This design was run with modified .lib files in place of the original ASAP7 PDK's. Gate delays, capacitances and power were changed (see the excerpt below), so these are not the results of the original ASAP7. The PDK's .lef, .gds and wire RC files are unchanged.

[config.mk]
export PLATFORM = asap7
export DESIGN_NAME = stage_if
export DESIGN_NICKNAME = d
export VERILOG_FILES = /design/src/rtl/stage_if_pkg.sv /design/src/rtl/stage_if.sv
export SDC_FILE = /design/constraint.sdc
export NUM_CORES = 1
export LEC_CHECK = 0
export BUFFER_PORTS_ARGS = -buffer_cell BUFx2_ASAP7_75t_R
export CAP_MARGIN = 20
export CORE_AREA = 1 1 20.9 21.1
export CORNER = TC
export CTS_CLUSTER_DIAMETER = 15
export CTS_CLUSTER_SIZE = 20
export DETAILED_ROUTE_END_ITERATION = 8
export DIE_AREA = 0 0 21.9 22.1
export PLACE_DENSITY = 0.71
export RECOVER_POWER = 50
export SETUP_SLACK_MARGIN = 30.0
export SLEW_MARGIN = 5
export SYNTH_ARGS = -nofsm -noshare
export SYNTH_HDL_FRONTEND = slang
export SYNTH_SLANG_ARGS = --single-unit
export TC_NLDM_LIB_FILES = /design/modified/asap7sc7p5t_AO_RVT_TT_nldm_211120.lib /design/modified/asap7sc7p5t_INVBUF_RVT_TT_nldm_220122.lib /design/modified/asap7sc7p5t_OA_RVT_TT_nldm_211120.lib /design/modified/asap7sc7p5t_SIMPLE_RVT_TT_nldm_211120.lib /design/modified/asap7sc7p5t_SEQ_RVT_TT_nldm_220123.lib
export TNS_END_PERCENT = 20
[constraint.sdc]
# times in ps, capacitances in fF
create_clock -name clk -period 590 [get_ports clk]
set_input_delay 118 -clock clk [delete_from_list [all_inputs] [get_ports clk]]
set_output_delay 118 -clock clk [all_outputs]
set_load 5 [all_outputs]
[src/rtl/stage_if_pkg.sv]
// Shared definitions for the fetch stage: exception codes and the IF->ID bundle layout.
package stage_if_pkg;

  localparam int EXC_W = 5;

  localparam logic [EXC_W-1:0] EC_NONE = 5'd0;
  localparam logic [EXC_W-1:0] EC_ADEL = 5'd4;

  // Bundle layout, MSB first: {instr[31:0], next_pc[31:0], exc_code[EXC_W-1:0]}
  localparam int IF2ID_WIRE_WIDTH = 32 + 32 + EXC_W;

  function automatic logic [IF2ID_WIRE_WIDTH-1:0] if2id_pack(
    input logic [31:0]      instr,
    input logic [31:0]      next_pc,
    input logic [EXC_W-1:0] exc_code
  );
    return {instr, next_pc, exc_code};
  endfunction

endpackage

[src/rtl/stage_if.sv]
// Instruction fetch stage: one outstanding word read, stall hold buffer, delayed branch, flush.
// Define IF_ADDR_EXC_EN to raise an address-error exception on a misaligned fetch address.
module stage_if
  import stage_if_pkg::*;
#(
  parameter logic [31:0] RESET_PC       = 32'h0000_0000,
  parameter int          MEM_ADDR_WIDTH = 22
) (
  input  logic                        clk,
  input  logic                        rst,
  input  logic                        stall,
  input  logic                        clear,
  input  logic [31:0]                 clear_pc,
  input  logic                        branch_en,
  input  logic [31:0]                 branch_dest,
  output logic                        mem_rd,
  output logic [MEM_ADDR_WIDTH-1:0]   mem_addr,
  input  logic                        mem_ready,
  input  logic [31:0]                 mem_data,
  output logic [IF2ID_WIRE_WIDTH-1:0] interstage_if2id
);

`ifdef IF_ADDR_EXC_EN
  localparam logic FAULT_EN = 1'b1;
`else
  localparam logic FAULT_EN = 1'b0;
`endif

  typedef enum logic [1:0] {
    S_FETCH   = 2'd0,
    S_HOLD    = 2'd1,
    S_DISCARD = 2'd2,
    S_HALT    = 2'd3
  } state_t;

  state_t                    state;
  logic [31:0]               pc;
  logic [31:0]               hold_data;
  logic [31:0]               br_target;
  logic                      br_pending;
  logic [MEM_ADDR_WIDTH-1:0] addr_q;

  logic [31:0] pc_plus4;
  logic [31:0] nxt_raw;
  logic [31:0] nxt;
  logic [31:0] clr_addr;
  logic        outstanding;
  logic        capture;

  function automatic logic misaligned(input logic [31:0] a);
    return FAULT_EN & (|a[1:0]);
  endfunction

  // Without the fault feature the low address bits are simply dropped.
  function automatic logic [31:0] fetch_addr(input logic [31:0] a);
    return {a[31:2], a[1:0] & {2{FAULT_EN}}};
  endfunction

  assign pc_plus4    = pc + 32'd4;
  assign nxt_raw     = branch_en ? branch_dest : (br_pending ? br_target : pc_plus4);
  assign nxt         = fetch_addr(nxt_raw);
  assign clr_addr    = fetch_addr(clear_pc);
  assign outstanding = ((state == S_FETCH) && mem_rd) || (state == S_DISCARD);
  assign capture     = !clear && (state == S_FETCH) && mem_rd && mem_ready && stall;
  assign mem_addr    = addr_q;

  always_ff @(posedge clk) begin
    if (capture)
      hold_data <= mem_data;
    if (branch_en)
      br_target <= branch_dest;
  end

  always_ff @(posedge clk or posedge rst) begin
    if (rst) begin
      state            <= S_FETCH;
      pc               <= RESET_PC;
      mem_rd           <= 1'b0;
      addr_q           <= RESET_PC[MEM_ADDR_WIDTH+1:2];
      br_pending       <= 1'b0;
      interstage_if2id <= if2id_pack(32'h0, RESET_PC, EC_NONE);
    end else if (clear) begin
      pc               <= clr_addr;
      br_pending       <= 1'b0;
      interstage_if2id <= if2id_pack(32'h0, clear_pc, EC_NONE);
      if (outstanding && !mem_ready) begin
        // The old request stays on the bus untouched until memory answers it.
        state <= S_DISCARD;
      end else begin
        state  <= S_FETCH;
        mem_rd <= !misaligned(clr_addr);
        addr_q <= clr_addr[MEM_ADDR_WIDTH+1:2];
      end
    end else begin
      if (branch_en)
        br_pending <= 1'b1;
      unique case (state)
        S_FETCH: begin
          if (mem_rd) begin
            if (mem_ready && stall) begin
              state  <= S_HOLD;
              mem_rd <= 1'b0;
            end else if (mem_ready) begin
              interstage_if2id <= if2id_pack(mem_data, pc_plus4, EC_NONE);
              pc               <= nxt;
              mem_rd           <= !misaligned(nxt);
              addr_q           <= nxt[MEM_ADDR_WIDTH+1:2];
              br_pending       <= 1'b0;
            end else if (!stall) begin
              // Waiting on memory: present a NOP so ID never consumes a word twice.
              interstage_if2id <= if2id_pack(32'h0, pc, EC_NONE);
            end
          end else if (misaligned(pc)) begin
            if (!stall) begin
              interstage_if2id <= if2id_pack(32'h0, pc_plus4, EC_ADEL);
              state            <= S_HALT;
            end
          end else begin
            mem_rd <= 1'b1;
            addr_q <= pc[MEM_ADDR_WIDTH+1:2];
            if (!stall)
              interstage_if2id <= if2id_pack(32'h0, pc, EC_NONE);
          end
        end
        S_HOLD: begin
          if (!stall) begin
            interstage_if2id <= if2id_pack(hold_data, pc_plus4, EC_NONE);
            state            <= S_FETCH;
            pc               <= nxt;
            mem_rd           <= !misaligned(nxt);
            addr_q           <= nxt[MEM_ADDR_WIDTH+1:2];
            br_pending       <= 1'b0;
          end
        end
        S_DISCARD: begin
          if (!stall)
            interstage_if2id <= if2id_pack(32'h0, pc, EC_NONE);
          if (mem_ready) begin
            state  <= S_FETCH;
            mem_rd <= !misaligned(pc);
            addr_q <= pc[MEM_ADDR_WIDTH+1:2];
          end
        end
        S_HALT: begin
          mem_rd <= 1'b0;
        end
      endcase
    end
  end

endmodule

[asap7_excerpts/config.mk]
# Excerpt of asap7/config.mk
# The design's config.mk overrides what is set with ?=.
export DONT_USE_CELLS          = *x1p*_ASAP7* *xp*_ASAP7*
export DONT_USE_CELLS          += SDF* ICG*
export MIN_ROUTING_LAYER       ?= M2
export MIN_CLK_ROUTING_LAYER   ?= M4
export MAX_ROUTING_LAYER       ?= M7
[asap7_excerpts/tech.lef]
# Excerpt of asap7/lef/asap7_tech_1x_201209.lef
LAYER M2
  TYPE ROUTING ;
  DIRECTION HORIZONTAL ;
  WIDTH 0.018 ;
  PITCH 0.045 0.036 ;
END M2
LAYER M3
  TYPE ROUTING ;
  DIRECTION VERTICAL ;
  PITCH 0.036 ;
  WIDTH 0.018 ;
END M3
LAYER M4
  TYPE ROUTING ;
  DIRECTION HORIZONTAL ;
  PITCH 0.048 ;
  WIDTH 0.024 ;
END M4
LAYER M5
  TYPE ROUTING ;
  DIRECTION VERTICAL ;
  PITCH 0.048 ;
  WIDTH 0.024 ;
END M5
LAYER M6
  TYPE ROUTING ;
  DIRECTION HORIZONTAL ;
  PITCH 0.064 ;
  WIDTH 0.032 ;
END M6
LAYER M7
  TYPE ROUTING ;
  DIRECTION VERTICAL ;
  PITCH 0.064 ;
  WIDTH 0.032 ;
  TYPE ROUTING ;
  DIRECTION VERTICAL ;
END M7
# Excerpt of asap7/lef/asap7sc7p5t_28_R_1x_220121a.lef
SITE asap7sc7p5t
  CLASS CORE ;
  SIZE 0.054 BY 0.270 ;
END asap7sc7p5t
[asap7_excerpts/setRC.tcl]
# Excerpt of asap7/setRC.tcl
# kohm/um and fF/um, for estimates until the routed wires are extracted.
set_layer_rc -layer M2 -resistance 4.62311E-02 -capacitance 1.84542E-01
set_layer_rc -layer M3 -resistance 3.63251E-02 -capacitance 1.53955E-01
set_layer_rc -layer M4 -resistance 2.03083E-02 -capacitance 1.89434E-01
set_layer_rc -layer M5 -resistance 1.93005E-02 -capacitance 1.71593E-01
set_layer_rc -layer M6 -resistance 1.18619E-02 -capacitance 1.76146E-01
set_layer_rc -layer M7 -resistance 1.25311E-02 -capacitance 1.47030E-01
set_wire_rc -signal -resistance 3.23151E-02 -capacitance 1.73323E-01
set_wire_rc -clock -resistance 5.13971E-02 -capacitance 1.44549E-01
[asap7_excerpts/modified/cells.lib]
/* modified .lib: these are not the original PDK's values */
/* Excerpt of the modified library that the flow read. It holds, for a selection of cell families,
   the type with the most instances after synthesis of the first run. It also covers part of the
   worst setup path after synthesis of the first run. Delay tables are given for some arcs of that
   path, cut to the rows and columns near its slews and loads. Where several tables fit an arc's
   edges, the slowest sets its delay; tables that set no delay on this path are left out. The other
   tables are samples, cut to their first index points. Units and nominal conditions, the same in
   each file, are given once. Other cells, attributes and tables are omitted. */
/* /design/modified/asap7sc7p5t_AO_RVT_TT_nldm_211120.lib (modified) */
library (asap7sc7p5t_AO_RVT_TT_nldm_211120) {
  delay_model : table_lookup;
  capacitive_load_unit (1,ff);
  leakage_power_unit : "1pW";
  time_unit : "1ps";
  voltage_unit : "1V";
  input_threshold_pct_fall : 50;
  input_threshold_pct_rise : 50;
  nom_voltage : 0.7;
  output_threshold_pct_fall : 50;
  output_threshold_pct_rise : 50;
  slew_lower_threshold_pct_fall : 10;
  slew_lower_threshold_pct_rise : 10;
  slew_upper_threshold_pct_fall : 90;
  slew_upper_threshold_pct_rise : 90;
  lu_table_template (delay_template_7x7_x1) {
    variable_1 : input_net_transition;
    variable_2 : total_output_net_capacitance;
  }
  power_lut_template (power_template_7x7_x1) {
    variable_1 : input_transition_time;
    variable_2 : total_output_net_capacitance;
  }
  cell (AO21x1_ASAP7_75t_R) {
    area : 0.08748;
    leakage_power () {
      value : 106.773;
    }
    pin (Y) {
      direction : output;
      function : "(A1 * A2) + (B)";
      internal_power () {
        related_pin : "B";
        when : "(!A1 * !A2)";
        rise_power (power_template_7x7_x1) {
          index_1 ("5, 10, 20");
          index_2 ("0.72, 1.44, 2.88");
          values ( \
            "0.124319, 0.129305, 0.133387", \
            "0.119202, 0.123907, 0.128139", \
            "0.114188, 0.118153, 0.123494" \
          );
        }
      }
    }
    pin (A1) {
      direction : input;
      capacitance : 0.617188;
      rise_capacitance : 0.617188;
      fall_capacitance : 0.607702;
    }
    pin (A2) {
      direction : input;
      capacitance : 0.632722;
      rise_capacitance : 0.632722;
      fall_capacitance : 0.632267;
    }
    pin (B) {
      direction : input;
      capacitance : 0.633518;
      rise_capacitance : 0.626606;
      fall_capacitance : 0.633518;
    }
  }
  cell (AOI21x1_ASAP7_75t_R) {
    area : 0.11664;
    pin (Y) {
      direction : output;
      function : "(!A1 * !B) + (!A2 * !B)";
      timing () {
        related_pin : "B";
        timing_sense : negative_unate;
        timing_type : combinational;
        when : "(A1 * !A2)";
        cell_rise (delay_template_7x7_x1) {
          index_1 ("5, 10");
          index_2 ("0.36, 0.72");
          values ( \
            "6.60149, 7.70707", \
            "7.72853, 8.81557" \
          );
        }
      }
    }
    pin (A1) {
      direction : input;
      capacitance : 1.2349;
      rise_capacitance : 1.2197;
      fall_capacitance : 1.2349;
    }
    pin (A2) {
      direction : input;
      capacitance : 1.06925;
      rise_capacitance : 1.06925;
      fall_capacitance : 1.06834;
    }
    pin (B) {
      direction : input;
      capacitance : 1.25915;
      rise_capacitance : 1.25915;
      fall_capacitance : 1.25696;
    }
  }
  cell (AOI221x1_ASAP7_75t_R) {
    area : 0.20412;
    pin (Y) {
      direction : output;
      function : "(!A1 * !B1 * !C) + (!A1 * !B2 * !C) + (!A2 * !B1 * !C) + (!A2 * !B2 * !C)";
      timing () {
        related_pin : "B1";
        timing_sense : negative_unate;
        timing_type : combinational;
        when : "(A1 * !A2 * B2 * !C)";
        cell_fall (delay_template_7x7_x1) {
          index_1 ("10, 20");
          index_2 ("2.88, 5.76, 11.52");
          values ( \
            "20.4077, 32.7895, 57.3201", \
            "22.8305, 35.1204, 59.7458" \
          );
        }
      }
    }
    pin (A1) {
      direction : input;
      capacitance : 0.979327;
      rise_capacitance : 0.960783;
      fall_capacitance : 0.979327;
    }
    pin (A2) {
      direction : input;
      capacitance : 0.927363;
      rise_capacitance : 0.917734;
      fall_capacitance : 0.927363;
    }
    pin (B1) {
      direction : input;
      capacitance : 0.978976;
      rise_capacitance : 0.965165;
      fall_capacitance : 0.978976;
    }
    pin (B2) {
      direction : input;
      capacitance : 0.933627;
      rise_capacitance : 0.926739;
      fall_capacitance : 0.933627;
    }
    pin (C) {
      direction : input;
      capacitance : 0.964872;
      rise_capacitance : 0.964872;
      fall_capacitance : 0.964055;
    }
  }
}
/* /design/modified/asap7sc7p5t_INVBUF_RVT_TT_nldm_220122.lib (modified) */
library (asap7sc7p5t_INVBUF_RVT_TT_nldm_211120) {
  lu_table_template (delay_template_7x7_x1) {
    variable_1 : input_net_transition;
    variable_2 : total_output_net_capacitance;
  }
  power_lut_template (power_template_7x7_x1) {
    variable_1 : input_transition_time;
    variable_2 : total_output_net_capacitance;
  }
  cell (BUFx2_ASAP7_75t_R) {
    area : 0.0729;
    leakage_power () {
      value : 99.591;
    }
    pin (Y) {
      direction : output;
      function : "A";
    }
    pin (A) {
      direction : input;
      capacitance : 0.609078;
      rise_capacitance : 0.609078;
      fall_capacitance : 0.609022;
    }
  }
  cell (BUFx3_ASAP7_75t_R) {
    area : 0.08748;
    pin (Y) {
      direction : output;
      function : "A";
      timing () {
        related_pin : "A";
        timing_sense : positive_unate;
        timing_type : combinational;
        cell_fall (delay_template_7x7_x1) {
          index_1 ("5, 10, 20, 40, 80");
          index_2 ("5.76, 11.52");
          values ( \
            "15.3853, 19.9073", \
            "16.54, 21.0774", \
            "19.0215, 23.4437", \
            "23.4042, 27.9584", \
            "29.5073, 34.2173" \
          );
        }
      }
    }
    pin (A) {
      direction : input;
      capacitance : 0.717733;
      rise_capacitance : 0.717733;
      fall_capacitance : 0.717705;
    }
  }
  cell (INVx1_ASAP7_75t_R) {
    area : 0.04374;
    leakage_power () {
      value : 56.2747;
    }
    pin (Y) {
      direction : output;
      function : "!A";
      internal_power () {
        related_pin : "A";
        rise_power (power_template_7x7_x1) {
          index_1 ("5, 10, 20");
          index_2 ("0.72, 1.44, 2.88");
          values ( \
            "0.128871, 0.132242, 0.13452", \
            "0.123211, 0.126392, 0.127366", \
            "0.121227, 0.123238, 0.127235" \
          );
        }
      }
    }
    pin (A) {
      direction : input;
      capacitance : 0.533138;
      rise_capacitance : 0.533138;
      fall_capacitance : 0.532896;
    }
  }
  cell (INVx2_ASAP7_75t_R) {
    area : 0.05832;
    pin (Y) {
      direction : output;
      function : "!A";
      timing () {
        related_pin : "A";
        timing_sense : negative_unate;
        timing_type : combinational;
        cell_rise (delay_template_7x7_x1) {
          index_1 ("10, 20");
          index_2 ("1.44, 2.88, 5.76");
          values ( \
            "5.38158, 7.27181, 11.0115", \
            "7.19596, 9.63248, 13.5073" \
          );
        }
      }
    }
    pin (A) {
      direction : input;
      capacitance : 1.02582;
      rise_capacitance : 1.02582;
      fall_capacitance : 1.02478;
    }
  }
}
/* /design/modified/asap7sc7p5t_OA_RVT_TT_nldm_211120.lib (modified) */
library (asap7sc7p5t_OA_RVT_TT_nldm_211120) {
  lu_table_template (delay_template_7x7_x1) {
    variable_1 : input_net_transition;
    variable_2 : total_output_net_capacitance;
  }
  cell (OA211x2_ASAP7_75t_R) {
    area : 0.11664;
    pin (Y) {
      direction : output;
      function : "(A1 * B * C) + (A2 * B * C)";
      timing () {
        related_pin : "B";
        timing_sense : positive_unate;
        timing_type : combinational;
        when : "(A1 * A2 * C)";
        cell_fall (delay_template_7x7_x1) {
          index_1 ("5, 10, 20, 40");
          index_2 ("1.44, 2.88");
          values ( \
            "18.5977, 20.7225", \
            "19.5228, 21.6654", \
            "21.272, 23.4043", \
            "25.2957, 27.3998" \
          );
        }
      }
    }
    pin (A1) {
      direction : input;
      capacitance : 0.590591;
      rise_capacitance : 0.584579;
      fall_capacitance : 0.590591;
    }
    pin (A2) {
      direction : input;
      capacitance : 0.625459;
      rise_capacitance : 0.625148;
      fall_capacitance : 0.625459;
    }
    pin (B) {
      direction : input;
      capacitance : 0.476513;
      rise_capacitance : 0.476513;
      fall_capacitance : 0.468934;
    }
    pin (C) {
      direction : input;
      capacitance : 0.489389;
      rise_capacitance : 0.489389;
      fall_capacitance : 0.478986;
    }
  }
  cell (OA21x2_ASAP7_75t_R) {
    area : 0.10206;
    leakage_power () {
      value : 122.697;
    }
    pin (Y) {
      direction : output;
      function : "(A1 * B) + (A2 * B)";
    }
    pin (A1) {
      direction : input;
      capacitance : 0.671168;
      rise_capacitance : 0.662045;
      fall_capacitance : 0.671168;
    }
    pin (A2) {
      direction : input;
      capacitance : 0.707718;
      rise_capacitance : 0.706548;
      fall_capacitance : 0.707718;
    }
    pin (B) {
      direction : input;
      capacitance : 0.692911;
      rise_capacitance : 0.692911;
      fall_capacitance : 0.683784;
    }
  }
}
/* /design/modified/asap7sc7p5t_SIMPLE_RVT_TT_nldm_211120.lib (modified) */
library (asap7sc7p5t_SIMPLE_RVT_TT_nldm_211120) {
  lu_table_template (delay_template_7x7_x1) {
    variable_1 : input_net_transition;
    variable_2 : total_output_net_capacitance;
  }
  cell (AND2x2_ASAP7_75t_R) {
    area : 0.08748;
    leakage_power () {
      value : 130.314;
    }
    pin (Y) {
      direction : output;
      function : "(A * B)";
    }
    pin (A) {
      direction : input;
      capacitance : 0.44466;
      rise_capacitance : 0.44466;
      fall_capacitance : 0.432495;
    }
    pin (B) {
      direction : input;
      capacitance : 0.484216;
      rise_capacitance : 0.483943;
      fall_capacitance : 0.484216;
    }
  }
  cell (AND2x4_ASAP7_75t_R) {
    area : 0.1458;
    pin (Y) {
      direction : output;
      function : "(A * B)";
      timing () {
        related_pin : "A";
        timing_sense : positive_unate;
        timing_type : combinational;
        cell_rise (delay_template_7x7_x1) {
          index_1 ("5, 10");
          index_2 ("2.88, 5.76");
          values ( \
            "13.7241, 16.311", \
            "14.5961, 17.1883" \
          );
        }
      }
    }
    pin (A) {
      direction : input;
      capacitance : 0.940994;
      rise_capacitance : 0.940994;
      fall_capacitance : 0.920129;
    }
    pin (B) {
      direction : input;
      capacitance : 0.907504;
      rise_capacitance : 0.906614;
      fall_capacitance : 0.907504;
    }
  }
  cell (MAJx2_ASAP7_75t_R) {
    area : 0.13122;
    leakage_power () {
      value : 117.985;
    }
    pin (Y) {
      direction : output;
      function : "(A * B) + (A * C) + (B * C)";
      timing () {
        related_pin : "A";
        timing_sense : positive_unate;
        timing_type : combinational;
        cell_rise (delay_template_7x7_x1) {
          index_1 ("5, 10");
          index_2 ("1.44, 2.88, 5.76");
          values ( \
            "18.3175, 21.5678, 27.0867", \
            "19.5644, 22.8083, 28.3269" \
          );
        }
      }
    }
    pin (A) {
      direction : input;
      capacitance : 0.490047;
      rise_capacitance : 0.489748;
      fall_capacitance : 0.490047;
    }
    pin (B) {
      direction : input;
      capacitance : 0.924722;
      rise_capacitance : 0.917391;
      fall_capacitance : 0.924722;
    }
    pin (C) {
      direction : input;
      capacitance : 0.786388;
      rise_capacitance : 0.786388;
      fall_capacitance : 0.785706;
    }
  }
  cell (NAND2x1_ASAP7_75t_R) {
    area : 0.08748;
    leakage_power () {
      value : 111.307;
    }
    pin (Y) {
      direction : output;
      function : "(!A) + (!B)";
      timing () {
        related_pin : "A";
        timing_sense : negative_unate;
        timing_type : combinational;
        cell_rise (delay_template_7x7_x1) {
          index_1 ("5, 10");
          index_2 ("0.72, 1.44");
          values ( \
            "8.61299, 11.0733", \
            "10.0368, 12.5778" \
          );
        }
      }
    }
    pin (A) {
      direction : input;
      capacitance : 0.871361;
      rise_capacitance : 0.871361;
      fall_capacitance : 0.839494;
    }
    pin (B) {
      direction : input;
      capacitance : 0.871491;
      rise_capacitance : 0.870182;
      fall_capacitance : 0.871491;
    }
  }
  cell (NOR2x1_ASAP7_75t_R) {
    area : 0.08748;
    leakage_power () {
      value : 60.7265;
    }
    pin (Y) {
      direction : output;
      function : "(!A * !B)";
      timing () {
        related_pin : "A";
        timing_sense : negative_unate;
        timing_type : combinational;
        cell_rise (delay_template_7x7_x1) {
          index_1 ("5, 10");
          index_2 ("0.72, 1.44");
          values ( \
            "7.88173, 10.2644", \
            "9.15863, 11.5601" \
          );
        }
      }
    }
    pin (A) {
      direction : input;
      capacitance : 1.07146;
      rise_capacitance : 1.03121;
      fall_capacitance : 1.07146;
    }
    pin (B) {
      direction : input;
      capacitance : 1.08838;
      rise_capacitance : 1.08838;
      fall_capacitance : 1.08574;
    }
  }
  cell (OR3x1_ASAP7_75t_R) {
    area : 0.08748;
    leakage_power () {
      value : 118.544;
    }
    pin (Y) {
      direction : output;
      function : "(A) + (B) + (C)";
      timing () {
        related_pin : "A";
        timing_sense : positive_unate;
        timing_type : combinational;
        cell_rise (delay_template_7x7_x1) {
          index_1 ("5, 10, 20");
          index_2 ("0.72, 1.44");
          values ( \
            "7.18454, 8.8371", \
            "8.08942, 9.73885", \
            "9.64192, 11.2953" \
          );
        }
      }
    }
    pin (A) {
      direction : input;
      capacitance : 0.603339;
      rise_capacitance : 0.603339;
      fall_capacitance : 0.6012;
    }
    pin (B) {
      direction : input;
      capacitance : 0.564123;
      rise_capacitance : 0.552578;
      fall_capacitance : 0.564123;
    }
    pin (C) {
      direction : input;
      capacitance : 0.564415;
      rise_capacitance : 0.551792;
      fall_capacitance : 0.564415;
    }
  }
  cell (TIEHIx1_ASAP7_75t_R) {
    area : 0.04374;
    leakage_power () {
      value : 0.911906;
    }
    pin (H) {
      direction : output;
      function : "1";
    }
  }
  cell (XNOR2x2_ASAP7_75t_R) {
    area : 0.16038;
    leakage_power () {
      value : 229.441;
    }
    pin (Y) {
      direction : output;
      function : "(A * B) + (!A * !B)";
      timing () {
        related_pin : "A";
        timing_sense : positive_unate;
        timing_type : combinational;
        when : "B";
        cell_rise (delay_template_7x7_x1) {
          index_1 ("5, 10, 20");
          index_2 ("1.44, 2.88");
          values ( \
            "17.4284, 20.3697", \
            "18.3473, 21.2882", \
            "20.1366, 23.0677" \
          );
        }
      }
    }
    pin (A) {
      direction : input;
      capacitance : 0.914296;
      rise_capacitance : 0.910289;
      fall_capacitance : 0.914296;
    }
    pin (B) {
      direction : input;
      capacitance : 0.883927;
      rise_capacitance : 0.883927;
      fall_capacitance : 0.785624;
    }
  }
}
/* /design/modified/asap7sc7p5t_SEQ_RVT_TT_nldm_220123.lib (modified) */
library (asap7sc7p5t_SEQ_RVT_TT_nldm_220123) {
  lu_table_template (delay_template_7x7) {
    variable_1 : input_net_transition;
    variable_2 : total_output_net_capacitance;
  }
  power_lut_template (passive_power_template_7x1) {
    variable_1 : input_transition_time;
  }
  cell (DFFASRHQNx1_ASAP7_75t_R) {
    area : 0.37908;
    leakage_power () {
      value : 268.356;
    }
    pin (QN) {
      direction : output;
      function : "IQN";
      timing () {
        related_pin : "CLK";
        timing_sense : non_unate;
        timing_type : rising_edge;
        cell_rise (delay_template_7x7) {
          index_1 ("5, 10");
          index_2 ("0.72, 1.44, 2.88");
          values ( \
            "39.4902, 43.4839, 50.0512", \
            "40.8182, 44.8106, 51.3824" \
          );
        }
      }
    }
    pin (CLK) {
      direction : input;
      capacitance : 0.449012;
      rise_capacitance : 0.449012;
      fall_capacitance : 0.447263;
      internal_power () {
        when : "(!D * !RESETN * !SETN * !QN)";
        rise_power (passive_power_template_7x1) {
          index_1 ("5, 10");
          values ( \
            "0.37382, 0.369751" \
          );
        }
      }
    }
    pin (D) {
      direction : input;
      capacitance : 0.544829;
      rise_capacitance : 0.544829;
      fall_capacitance : 0.541992;
    }
    pin (RESETN) {
      direction : input;
      capacitance : 0.717596;
      rise_capacitance : 0.717596;
      fall_capacitance : 0.715204;
    }
    pin (SETN) {
      direction : input;
      capacitance : 1.04707;
      rise_capacitance : 1.04492;
      fall_capacitance : 1.04707;
    }
    ff (IQN,IQNN) {
      clear : "!SETN";
      clocked_on : "CLK";
      next_state : "!D";
      preset : "!RESETN";
    }
  }
}
The following results are with the modified .lib, not the original.
### The excerpt's cells in the synthesized netlist of the first run

Cells by type:

| library cell | count | area of all instances (um2) |
|---|---|---|
| INVx1 | 178 | 7.786 |
| DFFASRHQNx1 | 125 | 47.385 |
| AO21x1 | 118 | 10.323 |
| BUFx2 | 80 | 5.832 |
| NOR2x1 | 65 | 5.686 |
| OA21x2 | 64 | 6.532 |
| OR3x1 | 51 | 4.461 |
| AND2x2 | 42 | 3.674 |
| OA211x2 | 37 | 4.316 |
| NAND2x1 | 25 | 2.187 |
| AOI21x1 | 24 | 2.799 |
| XNOR2x2 | 9 | 1.443 |
| BUFx3 | 7 | 0.612 |
| AOI221x1 | 2 | 0.408 |
| MAJx2 | 2 | 0.262 |
| INVx2 | 2 | 0.117 |
| AND2x4 | 1 | 0.146 |
| TIEHIx1 | 1 | 0.044 |
| types not in the excerpt (27) | 332 | 52.371 |
| all cells | 1165 | 156.385 |

### Worst setup path after synthesis of the first run, arc by arc

No wires, ideal clock.

| launch | value |
|---|---|
| path type | input -> register |
| input arrival | 118.0 ps |

Arcs:

| library cell | pins | edge in and out | slew at the input (ps) | fanout | output load (fF) | cell delay (ps) |
|---|---|---|---|---|---|---|
| BUFx3 | A -> Y | fall -> fall | 0.0 | 10 | 6.87 | 15.1 |
| INVx2 | A -> Y | fall -> rise | 13.5 | 2 | 1.80 | 6.5 |
| BUFx6f | A -> Y | rise -> rise | 7.4 | 10 | 6.86 | 12.8 |
| AND2x4 | A -> Y | rise -> rise | 9.8 | 6 | 5.06 | 16.5 |
| AO21x1 | A2 -> Y | rise -> rise | 11.7 | 2 | 1.54 | 16.9 |
| AOI221x1 | B1 -> Y | rise -> fall | 13.5 | 9 | 5.55 | 32.7 |
| BUFx3 | A -> Y | fall -> fall | 62.0 | 10 | 9.80 | 30.0 |
| OA211x2 | B -> Y | fall -> fall | 18.8 | 1 | 1.26 | 20.8 |
| AOI21x1 | B -> Y | fall -> rise | 7.9 | 1 | 0.54 | 7.8 |

| end of the path | value |
|---|---|
| arrival time | 277.1 ps |
| data required time | 575.1 ps |
| setup slack | 298.0 ps |

The following results are with the modified .lib, not the original.
==> results of run 1 <==
## metrics by stage
stage,utilization,area (sq um)
6_report,0.453,180
5_1_grt,0.453,180
4_1_cts,0.453,180
3_5_place_dp,0.438,174
3_3_place_gp,0.438,174
2_1_floorplan,-,162
## worst max-delay path, delay by kind of cell
family / cells / cell delay (ps)
AOI/OAI and AO/OA: 3 / 133
buffers and inverters: 3 / 142
and+or+nand+nor: 1 / 39
## worst min-delay path by stage
| stage | startpoint | to | slack [ps] |
|---|---|---|---|
| 2_1_floorplan | br_target[2] | br_target[2] | 36 |
| 3_3_place_gp | br_target[2] | br_target[2] | 36 |
| 3_5_place_dp | br_target[2] | br_target[2] | 37 |
| 4_1_cts | br_target[2] | br_target[2] | 37 |
| 5_1_grt | br_target[22] | br_target[22] | 38 |
| 6_report | br_target[2] | br_target[2] | 37 |
## power by group
part	total (mW)	switching (mW)	internal (mW)	leakage (nW)
registers	0.673	0.0618	0.611	32.9
clock network	0.313	0.145	0.168	6.10
logic	0.472	0.266	0.206	65.3
total	1.46	0.472	0.985	104
## layout by cell type (no fill, tap or decap), types with 6 or more instances in the layout
master,count
INVx1,181
BUFx3,7
NAND2x1,25
OA21x2,64
OAI22x1,25
AO21x1,118
AO22x1,49
NOR2x1,65
TIEHIx1,125
OR2x2,14
AO32x1,32
AND2x2,42
XNOR2x1,6
AOI21x1,24
AO221x1,23
OAI21x1,44
DFFHQNx1,62
OR3x1,51
AOI22x1,6
BUFx10,17
BUFx2,195
DFFASRHQNx1,125
OA211x2,37
OR4x1,15
XNOR2x2,9
AND3x1,17
## cells by family after synthesis
family,after synthesis,synth area share
compound gates,440,0.322
buf+inv,273,0.0971
other cells,1,0.000280
xor+xnor,18,0.0190
fa+ha+maj,2,0.00168
flops,187,0.419
simple gates,244,0.141
## layout make-up
type,instances,area (sq um)
tap,148,4.32
fill,2011,217
clock inverter,8,1.30
sequential,187,65.5
inverter,180,7.90
timing repair buffer,202,14.8
multi-input combinational,704,75.7
tie,125,5.47
clock buffer,24,4.86
## state kept, by name, summed over array words and instances, names as in the netlist
| name | count |
|---|---|
| state | 2 |
| br_target | 30 |
| br_pending | 1 |
| interstage_if2id | 69 |
| mem_rd | 1 |
| mem_addr | 22 |
| hold_data | 32 |
| pc | 30 |
## routing by layer
layer,global-route usage,up-vias,share of wire
M4,0.0323,133,0.13
M3,0.199,937,0.48
M5,0.0219,2,0.026
M2,0.233,6766,0.37
M1,-,4419,-
M6,0,0,0
M7,0,-,0
==> flow_metrics.tcl, run 1 <==
set metrics [dict create \
    total_power_mw 1.46 \
    first_global_vias 10900 \
    async_flop_share 0.668 \
    crit_start "clear" \
    fin_hold_ws_ps 36.6 \
    max-cap-violations 1 \
    area_growth_pct 15.0 \
    die_w_microns 21.9 \
    status "finished with violations" \
    period_share 0.685 \
    cts_setup_buffers 0 \
    wl_m2_microns 1480 \
    cpMaxStageDelayCell "BUFx2" \
    setup_viol 0 \
    timing.fmax_mhz 2470 \
    start_util 0.394 \
    place_ws_ps 156 \
    io_buffers 191 \
    finalSetupTns_ps 0 \
    vdd_drop_max_mv 2.78 \
    grt_pass1_wl_microns 6060 \
    clockBufferDepth 2 \
    leakage_nw 104 \
    worst_r2r_startpoint "state[0]" \
    endpoint_kind "flip-flop" \
    dieArea_sq_um 484 \
    final-hold-violation-count 0 \
    worst_slack_ps 186 \
    routed_via_density 7.77 \
    dp_hpwl_microns 2740 \
    synthCells 1165 \
    htreeDepth 4 \
    synth_cell_types 45 \
    synth_area_leaders "DFFASRHQNx1 (30%), DFFHQNx1 (12%), AO21x1 (6.6%), INVx1 (5.0%), OA21x2 (4.2%)" \
    cp-endpoint "interstage_if2id[38]" \
    worst_ep_arrival_time_ps 455 \
    die_h_microns 22.1 \
    nets 1519 \
    netlist_area_sq_um 156 \
    max_stage_delay_ps 87 \
    initialDrtViolationCount 398 \
    yosys_warnings 1 \
    ys_seq_elements 187 \
    violations "max-capacitance violations, max-slew violations" \
    vias 12300 \
    drtPass1Iterations 4 \
    clk_pin_slew_ps 12 \
    postCtsResizedCells 0 \
    clock_sinks 187 \
    antenna_left 0 \
    slew_violations 59 \
    startpoint_type "primary input" \
    whs_path_depth 1 \
    drive_gt1_frac 0.295 \
    fin_worst_skew_ps 5.74 \
    gp_congestion 0.555 \
    rsz0062_at_grt "false" \
    drc 0 \
    cts_tree "built" \
    root_buffer "BUFx4" \
    seq_area_frac_synth 0.419 \
    ios 194 \
    syn_avg_cell_area_sq_um 0.134 \
    wl_per_cell_microns 2.56 \
    final.min_clock_period_ps 404 \
    wl_m4_microns 514 \
    crit_type "primary input to flip-flop" \
    synth_most_common_cell "INVx1" \
    hold_buffers 0 \
    clk-insertion-delay-late_ps 63 \
    rr_worst_depth 4 \
    grt_start_max_net_pins 82 \
    coreArea_sq_um 397 \
    drt-total-wl_microns 4030 \
    grt_overflow 0 \
    synth_ff_type "DFFASRHQNx1" \
    cp_max_fo 81 \
    r2r_setup_slack_ps 209 \
    cts_buffers 17 \
    crit_chain "BUFx2, BUFx2, NOR2x1, AO21x1, AO21x1, BUFx3, AO22x1" \
    dp.cells 1546 \
    worstMarginPinSlew_ps 343 \
    synth_top_area_cell "DFFASRHQNx1" \
    slew-limit-headroom -0.0726 \
    diodes 0 \
    grt_usage 0.0996 \
    yosysTopAreaCellShare 0.303 \
    power.density_nw_per_um2 8110 \
    row_count 74 \
    r2r-end "mem_addr[1]" \
    wl_m3_microns 1940 \
    min_path_type "flip-flop to flip-flop" \
    stdcell_count 1578 \
    synth_commonest_cells "INVx1 (178), DFFASRHQNx1 (125), AO21x1 (118), BUFx2 (80), NOR2x1 (65)" \
    cp.required_ps 640 \
]
Power figures use the tool's default switching activity.
==> inputs of run 2 (changes only) <==
Clock period 590 ps to 420 ps, I/O delays scaled along.
The following results are with the modified .lib, not the original.
==> run 2 against run 1 <==
  * Routed wire length grew 0.55%
  * Clock skew grew 2.0 ps
  * Core utilization up 0.14 points
  * Critical path depth down 1
  * Sequential power up 40%
  * Worst hold slack worse by 3.5 ps
  * Final area is 0.31% higher
  * The flow now finishes without violations
  * Global-route usage up 0.10 points
==> flow_metrics.tcl, run 2 (same netlist as run 1, synthesis figures left out) <==
set metrics [dict create \
    status "finished, final reports clean" \
    worstMarginPinSlew_ps 283 \
    max-cap-violations 0 \
    largest_register "interstage_if2id" \
    first_global_vias 11000 \
    p_comb_frac 0.324 \
    rsz0062_at_grt "false" \
    root_buffer "BUFx4" \
    initialDrtViolationCount 356 \
    grt_pass1_wl_microns 6130 \
    grt_overflow 0 \
    power.density_nw_per_um2 11400 \
    cts_tree "built" \
    antenna_left 0 \
    die_w_microns 21.9 \
    grt_start_max_net_pins 81 \
    start_util 0.394 \
    clock_sinks 187 \
    cp_max_fo 37 \
    nets 1526 \
    clockBufferDepth 2 \
    final.min_clock_period_ps 296 \
    fin_util 0.454 \
    vias 12300 \
    coreArea_sq_um 397 \
    dieArea_sq_um 484 \
    p_switching_mw 0.665 \
    drc 0 \
    row_count 74 \
    routed_via_density 7.79 \
    power_frac_seq 0.460 \
    cts_buffers 17 \
    min_path_type "primary input to flip-flop" \
    largest_register_ffs 69 \
    fin_worst_skew_ps 7.77 \
    clk_pin_slew_ps 13 \
    timing.fmax_mhz 3380 \
    gp_congestion 0.557 \
    layout_common_cells "BUFx2 (197), INVx1 (181), DFFASRHQNx1 (125), TIEHIx1 (125), AO21x1 (118)" \
    dpl_cell_area_sq_um 175 \
    highest_layer "M5" \
    drive_gt1_frac 0.299 \
    drt-total-wl_microns 4050 \
    setup_viol 0 \
    cp.required_ps 465 \
    die_h_microns 22.1 \
    hold_buffers 0 \
    wl_per_cell_microns 2.56 \
    grt_usage 0.101 \
    clkPwrFrac 0.216 \
    slew_violations 0 \
    clk-insertion-delay-late_ps 64 \
    n_fill_cell 2000 \
    stdcell_count 1585 \
    finalSetupTns_ps 0 \
    intPower_mw 1.39 \
    reg.largest.list "interstage_if2id (69), hold_data (32)" \
    crit_type "flip-flop to flip-flop" \
    swShare 0.323 \
    htreeDepth 4 \
    fin_hold_ws_ps 33.2 \
    drtPass1Iterations 4 \
    dp_hpwl_microns 2790 \
    diodes 0 \
    ios 194 \
    wl_m3_microns 1940 \
    startpoint_type "flip-flop" \
    endpoint_kind "flip-flop" \
    final-hold-violation-count 0 \
    layout_commonest_cell "BUFx2" \
    period_share 0.704 \
    worst_ep_arrival_time_ps 341 \
    postCtsResizedCells 0 \
    leakage_nw 105 \
    dp.cells 1553 \
    wl_m2_microns 1500 \
    slew-limit-headroom 0.116 \
    area_growth_pct 15.3 \
    io_buffers 191 \
    cts_setup_buffers 0 \
    wl_m4_microns 498 \
    final_cell_area_sq_um 180 \
    vdd_drop_max_mv 3.18 \
]
==> run 2: final cells by class <==
| type | instances | area (sq um) | share of cell area |
|---|---|---|---|
| clock buffers | 25 | 5.03 | 0.0279 |
| clock inverters | 7 | 0.991 | 0.00550 |
| inverters | 180 | 7.89 | 0.0437 |
| multi-input cells | 704 | 75.7 | 0.420 |
| flip-flops and latches | 187 | 65.5 | 0.363 |
| well taps | 148 | 4.32 | 0.0239 |
| tie cells | 125 | 5.47 | 0.0303 |
| repair buffers | 209 | 15.5 | 0.0861 |
==> run 2: power by group through the flow <==
stage	Sequential, mW	Combinational [mW]	Clock [mW]
floorplan	0.939	0.555	0
global placement	0.957	0.658	0
detailed placement	0.958	0.665	0
CTS	0.946	0.667	0.448
global route	0.952	0.694	0.465
finish	0.945	0.666	0.445
==> run 2: metal layers <==
layer | GRT usage | up-vias
M1 | - | 4435
M2 | 0.237 | 6792
M3 | 0.201 | 987
M4 | 0.0312 | 130
M5 | 0.0228 | 0
M6 | 0 | 0
M7 | 0 | -
==> run 2: path summary, 6_finish.rpt <==
path | startpoint | to | slack [ps] | cells past startpoint
hold reg to reg | br_target[2] | br_target[2] | 37 | 1
min in group asynchronous | rst | interstage_if2id[9] | 95 | 2
setup / recovery | state[0] | mem_addr[11] | 124 | 6
hold / removal | mem_data[22] | hold_data[22] | 33 | 2
setup reg to reg | state[0] | mem_addr[11] | 124 | 6
max in group asynchronous | rst | pc[16] | 165 | 3
==> run 2: critical path, cell delays in order (launching register included) <==
cell         delay (ps)
DFFASRHQNx1          71
INVx1                11
BUFx2                45
AO221x1              76
BUFx3                34
AO221x1              21
AO21x1               15
==> run 2: metrics by stage <==
stage,power [mW],setup slack (ps)
floorplan,1.49,125
global placement,1.62,97.1
detailed placement,1.62,96.2
CTS,2.06,144
global route,2.11,117
finish,2.06,124
==> inputs of run 3 (changes only) <==
Settings changed: PLACE_DENSITY 0.71 to 0.73.
Clock period 420 ps to 260 ps, I/O delays scaled along.
The following results are with the modified .lib, not the original.
==> run 3 against run 2 <==
  * The flow now finishes with violations (max-slew violations)
  * Non-clock buffer count up 38
  * First-iteration DRC count up 2.2%
  * Power up 62%
  * Die area unchanged
  * Via count up 1.8%
  * Worst hold slack worse by 30 ps
  * Critical path type is now primary input to flip-flop
  * Largest power group unchanged
  * Highest routed layer unchanged
==> flow_metrics.tcl, run 3 (same netlist as run 1, synthesis figures left out) <==
set metrics [dict create \
    intPower_mw 2.25 \
    n_fill_cell 2031 \
    setup_viol 0 \
    clockBufferDepth 2 \
    clk_pin_slew_ps 12 \
    dieArea_sq_um 484 \
    area_growth_pct 17.5 \
    ios 194 \
    largest_register_ffs 69 \
    vias 12600 \
    final-hold-violation-count 0 \
    p_comb_frac 0.342 \
    grt_start_max_net_pins 95 \
    timing.fmax_mhz 4330 \
    routed_via_density 7.74 \
    grt_usage 0.101 \
    power.density_nw_per_um2 18100 \
    cts_tree "built" \
    startpoint_type "primary input" \
    clock_sinks 187 \
    die_h_microns 22.1 \
    layout_commonest_cell "BUFx2" \
    dpl_cell_area_sq_um 178 \
    slew-limit-headroom -0.0956 \
    row_count 74 \
    cp_max_fo 72 \
    coreArea_sq_um 397 \
    layout_common_cells "BUFx2 (204), INVx1 (179), DFFASRHQNx1 (125), TIEHIx1 (125), AO21x1 (117)" \
    final_cell_area_sq_um 184 \
    clk-insertion-delay-late_ps 62 \
    power_frac_seq 0.451 \
    drt-total-wl_microns 4060 \
    leakage_nw 109 \
    crit_type "primary input to flip-flop" \
    gp_congestion 0.571 \
    rsz0062_at_grt "true" \
    antenna_left 0 \
    r2r_setup_slack_ps 30 \
    die_w_microns 21.9 \
    drive_gt1_frac 0.319 \
    worst_ep_arrival_time_ps 273 \
    first_global_vias 11000 \
    root_buffer "BUFx4" \
    status "finished with violations" \
    grt_pass1_wl_microns 6190 \
    max-cap-violations 0 \
    drtPass1Iterations 4 \
    final.min_clock_period_ps 231 \
    swShare 0.325 \
    p_switching_mw 1.08 \
    drc 0 \
    finalSetupTns_ps 0 \
    htreeDepth 4 \
    nets 1564 \
    fin_worst_skew_ps 4.39 \
    reg.largest.list "interstage_if2id (69), hold_data (32)" \
    cts_buffers 17 \
    multi_input_area_sq_um 75.7 \
    min_path_type "primary input to flip-flop" \
    worstMarginPinSlew_ps 351 \
    period_share 0.889 \
    clkPwrFrac 0.207 \
    cp.required_ps 302 \
    diodes 0 \
    io_buffers 191 \
    largest_register "interstage_if2id" \
    grt_overflow 0 \
    initialDrtViolationCount 364 \
    ff_latch_area_sq_um 65.5 \
    dp_hpwl_microns 2820 \
    vdd_drop_max_mv 5.96 \
    wl_per_cell_microns 2.50 \
    endpoint_kind "flip-flop" \
    slew_violations 65 \
    start_util 0.394 \
    violations "max-slew violations" \
]
==> run 3: cell types whose count changed in the layout (fill, tap and decap cells not counted), sizes merged <==
cell / delta
INV: +1
BUF: +38
CKINVDC: -1
==> run 3: final cells by class <==
class / instances / share of cell area
Multi-Input combinational cell: 704 / 0.412
Sequential cell: 187 / 0.356
Timing Repair Buffer: 247 / 0.106
Inverter: 180 / 0.0431
Tie cell: 125 / 0.0297
Clock buffer: 25 / 0.0258
Tap cell: 148 / 0.0235
Clock inverter: 7 / 0.00428
==> run 3: power by group through the flow <==
stage / logic, mW / clock network (mW) / registers, mW
6_report: 1.14 / 0.688 / 1.50
2_1_floorplan: 0.896 / 0 / 1.52
5_1_grt: 1.19 / 0.723 / 1.51
3_5_place_dp: 1.13 / 0 / 1.52
3_3_place_gp: 1.12 / 0 / 1.52
4_1_cts: 1.14 / 0.695 / 1.50
==> run 3: through the flow <==
stage / setup slack [ps] / hold slack [ps] / utilization / power (mW) / std cells
6_report: 28.9 / 3.52 / 0.463 / 3.33 / 1623
5_1_grt: 26.9 / 0.0971 / 0.463 / 3.42 / 1623
4_1_cts: 29.7 / 0.192 / 0.463 / 3.33 / 1620
3_5_place_dp: 20.6 / 36.7 / 0.448 / 2.65 / 1583
3_3_place_gp: 22.9 / 36.4 / 0.448 / 2.64 / 1583
2_1_floorplan: 31.8 / 35.6 / - / 2.41 / 1289
==> run 3: worst paths after layout <==
kind                                         to  cells past startpoint         start
min in group asynchronous  interstage_if2id[58]                      3           rst
min                        interstage_if2id[27]                      3  clear_pc[22]
max                                 mem_addr[1]                      7     branch_en
max in group asynchronous                pc[15]                      3           rst
max reg2reg                              pc[29]                      6         pc[6]
min reg2reg                        br_target[2]                      1  br_target[2]
==> run 3: timing repair <==
| item | CTS | global route |
|---|---|---|
| hold endpoints to repair | 4 | 3 |
| setup buffers | 1 | 0 |
| setup endpoints to repair | 10 | 76 |
| hold buffers | 4 | 3 |
| cloned | 0 | 0 |
| resized for setup | 2 | 6 |
==> run 3: layer usage <==
metal	GRT usage	vias up	share of wire	wire length, microns
M1	-	4512	-	-
M2	0.242	6936	0.37	1480
M3	0.197	990	0.48	1930
M4	0.0309	132	0.13	527
M5	0.0273	0	0.030	121
M6	0	0	0	0
M7	0	-	0	0
==> run 3: worst max-delay path, stage by stage <==
cell and delay [ps]:
BUFx2 10, BUFx2 92, NAND2x1 40, OA211x2 28
AO21x1 17, OA211x2 18, AOI21x1 8
